File: src/rtl/fht_io_sched.sv
// Host-side frame scheduler for the 1024-point FHT: bit-reversed bank load, core handoff, natural-order unload.
// Latency: bank write 1 cycle after accept; first output 2 cycles after unload begins, then 1 sample/cycle.
// Backpressure: oREADY only in LOAD; unload reads stall while the 2-entry output buffer would overflow.
module fht_io_sched #(
    parameter int A_BIT = 8,
    parameter int D_BIT = 16,
    parameter int N_LOG = 10
) (
    input  logic             iCLK,
    input  logic             iRESET,
    input  logic [D_BIT-1:0] iDATA,
    input  logic             iVALID,
    output logic             oREADY,
    output logic             oCORE_START,
    input  logic             iCORE_RDY,
    output logic             oOWN_CORE,
    output logic [3:0]       oWE,
    output logic [A_BIT-1:0] oADDR_WR,
    output logic [D_BIT-1:0] oDATA_WR,
    output logic [1:0]       oBANK_RD,
    output logic [A_BIT-1:0] oADDR_RD,
    input  logic [D_BIT-1:0] iDATA_RD,
    output logic [D_BIT-1:0] oDATA,
    output logic             oVALID,
    input  logic             iREADY,
    output logic             oBUSY
);

    typedef enum logic [2:0] {S_LOAD, S_START, S_WAIT_LOW, S_RUN, S_UNLOAD} state_t;

    state_t           state, state_nxt;
    logic [N_LOG-1:0] cnt_in, cnt_rd, cnt_out, rev_in;
    logic             accept, issue, pop, inflight, rd_done;
    logic [1:0]       buf_cnt;
    logic [2:0]       occ_nxt;
    logic             buf_wp, buf_rp;
    logic [D_BIT-1:0] buf_mem [2];
    logic [2:0]       wait_cnt;

    assign oREADY   = (state == S_LOAD);
    assign oBUSY    = (state != S_LOAD);
    assign accept   = iVALID & oREADY;
    assign oVALID   = (buf_cnt != 2'd0);
    assign oDATA    = buf_mem[buf_rp];
    assign pop      = oVALID & iREADY;
    assign oBANK_RD = cnt_rd[1:0];
    assign oADDR_RD = cnt_rd[N_LOG-1:2];

    // Occupancy the buffer will have once this cycle's pop is taken; keeps at most 2 entries committed.
    assign occ_nxt = {1'b0, buf_cnt} + {2'b00, inflight} - {2'b00, pop};
    assign issue   = (state == S_UNLOAD) && !rd_done && (occ_nxt < 3'd2);

    always_comb begin
        rev_in = '0;
        for (int i = 0; i < N_LOG; i++) begin
            rev_in[i] = cnt_in[N_LOG-1-i];
        end
    end

    always_ff @(posedge iCLK or negedge iRESET) begin
        if (!iRESET) begin
            state <= S_LOAD;
        end else begin
            state <= state_nxt;
        end
    end

    always_comb begin
        state_nxt   = state;
        oCORE_START = 1'b0;
        oOWN_CORE   = 1'b0;
        unique case (state)
            S_LOAD: begin
                if (accept && cnt_in == '1) state_nxt = S_START;
            end
            S_START: begin
                oCORE_START = 1'b1;
                oOWN_CORE   = 1'b1;
                state_nxt   = S_WAIT_LOW;
            end
            S_WAIT_LOW: begin
                oOWN_CORE = 1'b1;
                if (!iCORE_RDY) state_nxt = S_RUN;
            end
            S_RUN: begin
                oOWN_CORE = 1'b1;
                if (iCORE_RDY) state_nxt = S_UNLOAD;
            end
            S_UNLOAD: begin
                if (pop && cnt_out == '1) state_nxt = S_LOAD;
            end
            default: state_nxt = S_LOAD;
        endcase
    end

    // Sample k lands in bank r[1:0], word r[9:2] with r = bitrev(k); the write is registered.
    always_ff @(posedge iCLK or negedge iRESET) begin
        if (!iRESET) begin
            cnt_in   <= '0;
            oWE      <= '0;
            oADDR_WR <= '0;
            oDATA_WR <= '0;
        end else begin
            oWE <= '0;
            if (accept) begin
                oWE      <= 4'b0001 << rev_in[1:0];
                oADDR_WR <= rev_in[N_LOG-1:2];
                oDATA_WR <= iDATA;
                cnt_in   <= cnt_in + 1'b1;
            end
        end
    end

    always_ff @(posedge iCLK or negedge iRESET) begin
        if (!iRESET) begin
            cnt_rd     <= '0;
            cnt_out    <= '0;
            rd_done    <= 1'b0;
            inflight   <= 1'b0;
            buf_cnt    <= '0;
            buf_wp     <= 1'b0;
            buf_rp     <= 1'b0;
            buf_mem[0] <= '0;
            buf_mem[1] <= '0;
        end else begin
            inflight <= issue;
            if (issue) begin
                cnt_rd <= cnt_rd + 1'b1;
                if (cnt_rd == '1) rd_done <= 1'b1;
            end
            if (inflight) begin
                buf_mem[buf_wp] <= iDATA_RD;
                buf_wp          <= ~buf_wp;
            end
            if (pop) begin
                buf_rp  <= ~buf_rp;
                cnt_out <= cnt_out + 1'b1;
                if (cnt_out == '1) rd_done <= 1'b0;
            end
            unique case ({inflight, pop})
                2'b10:   buf_cnt <= buf_cnt + 1'b1;
                2'b01:   buf_cnt <= buf_cnt - 1'b1;
                default: buf_cnt <= buf_cnt;
            endcase
        end
    end

    // Cycles spent in WAIT_LOW with the core still reporting idle.
    always_ff @(posedge iCLK or negedge iRESET) begin
        if (!iRESET) begin
            wait_cnt <= '0;
        end else if (state != S_WAIT_LOW) begin
            wait_cnt <= '0;
        end else if (iCORE_RDY && wait_cnt != 3'd7) begin
            wait_cnt <= wait_cnt + 1'b1;
        end
    end

    a_core_ack: assert property (@(posedge iCLK) disable iff (!iRESET)
        !(state == S_WAIT_LOW && iCORE_RDY && wait_cnt >= 3'd4));
    a_buf_bound: assert property (@(posedge iCLK) disable iff (!iRESET) buf_cnt <= 2'd2);

endmodule

File: config.mk
export PLATFORM = ihp-sg13g2
export DESIGN_NAME = fht_io_sched
export DESIGN_NICKNAME = d
export VERILOG_FILES = /design/src/rtl/fht_io_sched.sv
export SDC_FILE = /design/constraint.sdc
export NUM_CORES = 1
export LEC_CHECK = 0
export BUFFER_PORTS_ARGS = -buffer_cell sg13g2_buf_2
export CAP_MARGIN = 20
export CORE_ASPECT_RATIO = 1.2
export CORE_UTILIZATION = 60
export CTS_BUF_LIST = sg13g2_buf_4 sg13g2_buf_8
export DETAILED_ROUTE_END_ITERATION = 8
export PLACE_DENSITY_LB_ADDON = 0.08
export SYNTH_ARGS = -nofsm -noshare
export SYNTH_HDL_FRONTEND = slang
export SYNTH_SLANG_ARGS = --single-unit
File: constraint.sdc
create_clock -name iCLK -period 2.1 [get_ports iCLK]
set_clock_uncertainty 0.1 [all_clocks]
set_input_delay 0.105 -clock iCLK [delete_from_list [all_inputs] [get_ports iCLK]]
set_output_delay 0.105 -clock iCLK [all_outputs]
set_load 0.005 [all_outputs]
==> run_results.csv, run 1 <==
group,metric,value,unit
cells_and_area,final_common_cell,"dfrbpq_1",
cts,numCtsBuffers,17,
die,die-area,21800,um2
pwr,p_per_area,384,nW/um2
die,die_h,158,um
cells_and_area,area_growth,26.7,%
placement,detailed_place_hpwl,9720,um
cells_and_area,drive_above_1_share,23.6,%
route,vias_per_cell,5.70,
pwr,pwr-share-comb,2.9,%
worst_setup_path,critPathMaxFanout,8,
pwr,finalPower,3.69,mW
grt,grt_pass1_wl,20600,um
route,antenna_left,0,
sta,worstMarginPinSlew,0.393,ns
yosys,syn_avg_cell_area,23.9,um2
grt,track_usage,8.43,%
placement,globalplace.congestion,0.541,
grt,antenna_found_initial,0,
worst_setup_path,reg2reg_from,"state[1]$_DFFE_PN0P_",
yosys,synth_cell_types,22,
cells_and_area,final_cells,495,
grt,grt-ovfl-total,0,
sta,period_minus_slack,1.39,ns
cells_and_area,final_cell_mix,"dfrbpq_1, buf_2, mux2_1",
outcome,status,"complete, but fails checks",
worst_hold_path,hold_path_depth,1,
sta,max_freq,720,MHz
route,avgRoutedWirePerCell,25.8,um
outcome,violations,"fanout limit",
placement,dp.cells,429,
yosys,synthesis.nets,355,
sta,setup_slack,0.710,ns
cts,h-tree-depth,4,
die,start_util,61.4,%
worst_hold_path,hp-start,"cnt_out[7]$_DFFE_PN0P_",
pwr,switching_share,13.6,%
route,vias,2821,
yosys,netlist.area_leader.share,63.9,%
sta,maxSlewViolCount,0,
route,route.metal3.wl,5320,um
cts,clock-sinks,99,
cts,clkTransAtPathRegs,0.04,ns
pwr,intPower,3.19,mW
placement,post-place-ws,0.759,ns
yosys,netlist_area,7590,um2
yosys,yosysTopAreaCell,"dfrbpq_1",
cts,max-clock-path-buffers,2,
pwr,seq_power_share,68.7,%
route,drt_pass1_iterations,4,
die,die_w,138,um
cts,cts_root_buf,"buf_4",
worst_setup_path,worstSetupStartpointType,"register",
sta,relSlewSlack,84.3,%
cells_and_area,diodes,0,
route,drc,0,
yosys,ys_seq_area_share,63.9,%
worst_setup_path,cpPeakStageDelay,0.28,ns
cts,clkLatencyLatePin,0.34,ns
cells_and_area,fill_cells,472,
worst_setup_path,r2r_cells,5,
flow_run,max_cap_viol_count,0,
worst_setup_path,crit_chain,"buf_1, mux2_1, buf_2",
worst_setup_path,reg2reg_slack,0.75,ns
sta,rsz0062_at_grt,"no",
pwr,max-vdd-ir-drop,4.86,mV
worst_hold_path,min_to,"cnt_out[7]$_DFFE_PN0P_",
die,ios,96,
worst_setup_path,r2r_end,"cnt_rd[2]$_DFFE_PN0P_",
worst_setup_path,cp_data_required_time,1.89,ns
sta,drv_fanout,1,
cells_and_area,fin_nets,521,
worst_setup_path,crit_type,"register to output port",
die,rows,32,
yosys,ys_warn_count,1,
grt,grt_pass1_vias,3158,
route,wl_metal4,86,um
route,wl_metal2,7390,um
pwr,leakagePower,246,nW
worst_setup_path,worstPathArrival,1.18,ns
route,drt_iter0_drc,149,
worst_setup_path,worst_path_max_delay_cell,"dfrbpq_1",
pwr,clock_power_share,28.4,%
placement,io_buffers,95,
yosys,synthTopCellsByArea,"dfrbpq_1, mux2_1, xnor2_1",
grt,grt_max_degree,17,
pwr,switchingPower,0.503,mW
yosys,ys_ff_latch,99,
worst_setup_path,worstSetupEndpointType,"output port",
sta,setup_viol,0,
yosys,synthCells,318,
worst_hold_path,hold_path_class,"register to register",
cts,cts_tree,"built",
die,core,12400,um2
sta,tns,0,ns
sta,hold_viol_final,0,
sta,timing.final.crit_share,66.2,%
die,n_tap_cell,0,
route,totalWireLength,12800,um
[registers in the layout, summed over array words and instances, names as in the netlist, 2 cells and up]
signal and cells:
buf_mem 32, buf_cnt 2, oADDR_WR 8, state 3, oDATA_WR 16, cnt_rd 10
oWE 4, cnt_out 10, cnt_in 10
[power by group through the flow]
| stage | combinational [mW] | clock, mW | sequential [mW] |
|---|---|---|---|
| detailed placement | 0.0658 | 0 | 2.56 |
| global placement | 0.0635 | 0 | 2.56 |
| global route | 0.115 | 1.14 | 2.53 |
| floorplan | 0.00808 | 0 | 2.56 |
| CTS | 0.107 | 1.07 | 2.54 |
| finish | 0.107 | 1.05 | 2.54 |
[worst max-delay path, delay by kind of cell (launching register included)]
family | cells | cell delay [ns]
buffers and inverters | 2 | 0.35
multiplexers | 1 | 0.22
flip-flops | 1 | 0.28
[final cells by class]
type	count	area (um2)	share of cell area, %
clock buffer	17	392	4.07
clock inverter	13	70.8	0.735
inverter	18	98.0	1.02
multi-input combinational	189	2550	26.6
sequential	99	4850	50.4
timing repair buffer	159	1660	17.2
[how the worst max path moves through the flow]
stage,from,endpoint,cells after the start
2_1_floorplan,inflight$_DFF_PN0_,buf_mem[22]$_DFFE_PN0P_,4
3_3_place_gp,state[1]$_DFFE_PN0P_,cnt_rd[2]$_DFFE_PN0P_,5
3_5_place_dp,state[1]$_DFFE_PN0P_,cnt_rd[2]$_DFFE_PN0P_,5
4_1_cts,buf_rp$_DFFE_PN0P_,oDATA[5],3
5_1_grt,state[1]$_DFFE_PN0P_,cnt_rd[2]$_DFFE_PN0P_,5
6_report,buf_rp$_DFFE_PN0P_,oDATA[4],3
[stage by stage]
stage | utilization, % | hold WS, ns | area, um2
after floorplan | - | 0.102 | 7590
after global placement | 69.3 | 0.167 | 8570
after detailed placement | 69.3 | 0.172 | 8570
after CTS | 77.8 | 0.179 | 9620
after global routing | 77.8 | 0.192 | 9620
final | 77.8 | 0.178 | 9620
[synthesized netlist by cell type (all sizes together)]
cell and count:
dfrbpq 99, mux2 69, xnor2 25, inv 18, nand4 16, nor3 14
buf 12, nand2 12, nor2 10, nand3 8, o21ai 8, xor2 8
a21oi 4, and3 4, and2 3, nor2b 2, nor4 2, or2 2
and4 1, nand2b 1
[repair_timing]
action	in CTS	in global routing
setup endpoints to repair	0	0
hold buffers	36	0
hold endpoints to repair	64	0
gates resized for setup	0	0
setup buffers	0	0
[cell families after synthesis]
| logic type | synth area share (%) |
|---|---|
| AND/OR/NAND/NOR | 9.42 |
| buffers and inverters | 2.46 |
| AO/OA/AOI/OAI | 1.43 |
| XOR/XNOR | 6.31 |
| flip-flops | 63.9 |
| multiplexers | 16.5 |
[routing by layer]
metal   up-vias  GRT usage [%]  part of all wire, %
Metal5        -              0                    0
Metal4        0              0                 0.67
Metal3       16           12.2                   42
Metal2     1282           23.3                   58
Metal1     1523              -                    -
Power figures use the tool's default switching activity.
==> inputs of run 2 (changes only) <==
--- a/config.mk
+++ b/config.mk
@@ -8,7 +8,7 @@
 export BUFFER_PORTS_ARGS = -buffer_cell sg13g2_buf_2
 export CAP_MARGIN = 20
 export CORE_ASPECT_RATIO = 1.2
-export CORE_UTILIZATION = 60
+export CORE_UTILIZATION = 55
 export CTS_BUF_LIST = sg13g2_buf_4 sg13g2_buf_8
 export DETAILED_ROUTE_END_ITERATION = 8
 export PLACE_DENSITY_LB_ADDON = 0.08
==> constraint.sdc (replaced) <==
create_clock -name iCLK -period 1.28 [get_ports iCLK]
set_clock_uncertainty 0.1 [all_clocks]
set_input_delay 0.064 -clock iCLK [delete_from_list [all_inputs] [get_ports iCLK]]
set_output_delay 0.064 -clock iCLK [all_outputs]
set_load 0.005 [all_outputs]
==> run 2 against run 1 <==
Effect of this change: the run still ends with fanout limit unresolved; global-route usage is 0.30 points lower; cell count up 3.4%; utilization is 3.7 points lower; clock-buffer cell count stayed put; first-iteration DRC count shrank 34%; setup slack worse by 0.62 ns; flip-flop and latch count unchanged; register-to-register slack worse by 0.66 ns; worst hold slack gained 0.0027 ns; sequential share of layout area shrank 1.2 points; largest cell class unchanged; highest routed layer unchanged.
==> run_results.csv, run 2 (synthesized netlist as in run 1, its figures left out) <==
group,metric,value,unit
sta,worstMarginPinSlew,0.278,ns
cts,cts_setup_buffers,0,
cells_and_area,top_register,"buf_mem",
cells_and_area,largest_reg_flops,32,
sta,period_minus_slack,1.19,ns
sta,hold_viol_final,0,
route,drt_iter0_drc,99,
pwr,pwr-share-comb,3.0,%
worst_setup_path,worstSetupEndpointType,"register",
worst_setup_path,path_buf_inv,2,
grt,grt_pass1_vias,3207,
worst_setup_path,reg2reg_from,"state[1]$_DFFE_PN0P_",
pwr,clock_power_share,28.4,%
worst_setup_path,worstPathArrival,1.31,ns
sta,maxSlewViolCount,0,
grt,grt-ovfl-total,0,
sta,tns,0,ns
cts,cts_tree,"built",
route,vias,2905,
worst_setup_path,cpPeakStageDelay,0.23,ns
die,die-area,23300,um2
worst_setup_path,crit_type,"register to register",
grt,grt_max_degree,17,
worst_hold_path,hold_path_class,"register to register",
cells_and_area,drive_above_1_share,26.2,%
worst_setup_path,worst_path_max_delay_cell,"dfrbpq_1",
cells_and_area,final_common_cell,"buf_2",
die,rows,33,
cts,numCtsBuffers,17,
cts,clkTransAtPathRegs,0.04,ns
die,die_w,142,um
placement,globalplace.congestion,0.505,
outcome,violations,"fanout limit",
worst_setup_path,reg2reg_slack,0.09,ns
sta,setup_viol,0,
sta,rsz0062_at_grt,"no",
grt,use_metal3,12.1,%
grt,global_route.usage.metal2,21.4,%
cts,clock-sinks,99,
route,drt_pass1_iterations,4,
pwr,intPower,5.23,mW
cells_and_area,fin_nets,538,
cts,cts_root_buf,"buf_4",
flow_run,max_cap_viol_count,0,
route,totalWireLength,13300,um
grt,track_usage,8.14,%
worst_hold_path,hp-start,"cnt_out[7]$_DFFE_PN0P_",
cells_and_area,fill_cells,544,
route,antenna_left,0,
worst_setup_path,r2r_end,"oDATA_WR[0]$_DFFE_PN0P_",
worst_hold_path,min_to,"cnt_out[7]$_DFFE_PN0P_",
pwr,max-vdd-ir-drop,4.78,mV
sta,max_freq,838,MHz
worst_hold_path,hold_path_depth,1,
die,core,13300,um2
cts,h-tree-depth,4,
cells_and_area,largestRegisters,"buf_mem (32), oDATA_WR (16)",
outcome,status,"complete, but fails checks",
die,start_util,57.1,%
placement,detailed_place_hpwl,9680,um
worst_setup_path,r2r_cells,5,
pwr,seq_power_share,68.6,%
grt,antenna_found_initial,0,
die,n_tap_cell,0,
pwr,switchingPower,0.828,mW
grt,global_route.usage.metal4,0,%
pwr,switching_share,13.7,%
placement,io_buffers,95,
route,drc,0,
sta,drv_fanout,1,
die,die_h,164,um
cells_and_area,area_growth,29.8,%
worst_setup_path,crit_family,"simple AND/OR/NAND/NOR gates",
grt,busiest_layer,"Metal2",
sta,relSlewSlack,88.9,%
pwr,p_per_area,616,nW/um2
route,avgRoutedWirePerCell,25.9,um
placement,dp.cells,446,
cells_and_area,diodes,0,
cts,max-clock-path-buffers,2,
worst_setup_path,critPathMaxFanout,7,
die,ios,96,
sta,timing.final.crit_share,93.2,%
cells_and_area,final_cells,512,
pwr,leakagePower,295,nW
worst_setup_path,cp_data_required_time,1.39,ns
cells_and_area,final_cell_mix,"buf_2, dfrbpq_1, mux2_1",
worst_setup_path,crit_chain,"nor3_2, and2_1, buf_4, buf_1, mux2_1",
pwr,finalPower,6.06,mW
route,vias_per_cell,5.67,
grt,grt_pass1_wl,21200,um
worst_setup_path,worstSetupStartpointType,"register",
cts,clkLatencyLatePin,0.33,ns
[run 2: area by class of cell]
class                           instances  area [um2]  area share, %
Inverter                               18        98.0          0.995
Clock buffer                           17         392           3.98
Clock inverter                         13        70.8          0.718
Sequential cell                        99        4850           49.3
Multi-Input combinational cell        189        2550           25.9
Timing Repair Buffer                  176        1880           19.1
[run 2: routing by layer]
layer	wire, um	share of wire (%)
Metal4	76	0.57
Metal3	5460	41
Metal2	7740	58
Metal5	0	0
[run 2: timing repair]
| action | in CTS | in global routing |
|---|---|---|
| endpoints found under the setup margin | 0 | 13 |
| gates resized for setup | 0 | 3 |
| hold buffers | 36 | 0 |
| hold endpoints to repair | 60 | 0 |
[run 2: through the flow]
stage               cell area, um2  hold WS [ns]  utilization (%)  setup WS (ns)
floorplan                     7590        0.0610                -          0.143
global placement              8790         0.153             66.1          0.138
detailed placement            8790         0.154             66.1          0.104
CTS                           9840         0.169             74.0        0.00391
global route                  9850         0.160             74.1        0.00667
finish                        9850         0.180             74.1         0.0867
[run 2: worst reg2reg max path: cells and delay by family, from the launching register on]
kind | cells | stage delay (ns)
flops | 1 | 0.23
mux | 1 | 0.18
simple gates | 2 | 0.33
buf+inv | 2 | 0.24
[run 2: worst max path at each step]
stage,start,endpoint,slack [ns],depth (start not counted)
2_1_floorplan,inflight$_DFF_PN0_,buf_mem[22]$_DFFE_PN0P_,0.14,4
3_3_place_gp,state[1]$_DFFE_PN0P_,cnt_rd[7]$_DFFE_PN0P_,0.14,6
3_5_place_dp,state[0]$_DFFE_PN0P_,cnt_rd[7]$_DFFE_PN0P_,0.10,6
4_1_cts,buf_rp$_DFFE_PN0P_,oDATA[9],0.004,3
5_1_grt,inflight$_DFF_PN0_,cnt_rd[6]$_DFFE_PN0P_,0.007,6
6_report,state[1]$_DFFE_PN0P_,oDATA_WR[0]$_DFFE_PN0P_,0.09,5
[run 2: power by group through the flow]
| stage | combinational, mW | sequential (mW) | clock (mW) |
|---|---|---|---|
| 6_report | 0.181 | 4.16 | 1.72 |
| 5_1_grt | 0.197 | 4.16 | 1.87 |
| 4_1_cts | 0.181 | 4.16 | 1.76 |
| 3_5_place_dp | 0.112 | 4.20 | 0 |
| 3_3_place_gp | 0.109 | 4.20 | 0 |
| 2_1_floorplan | 0.0132 | 4.20 | 0 |
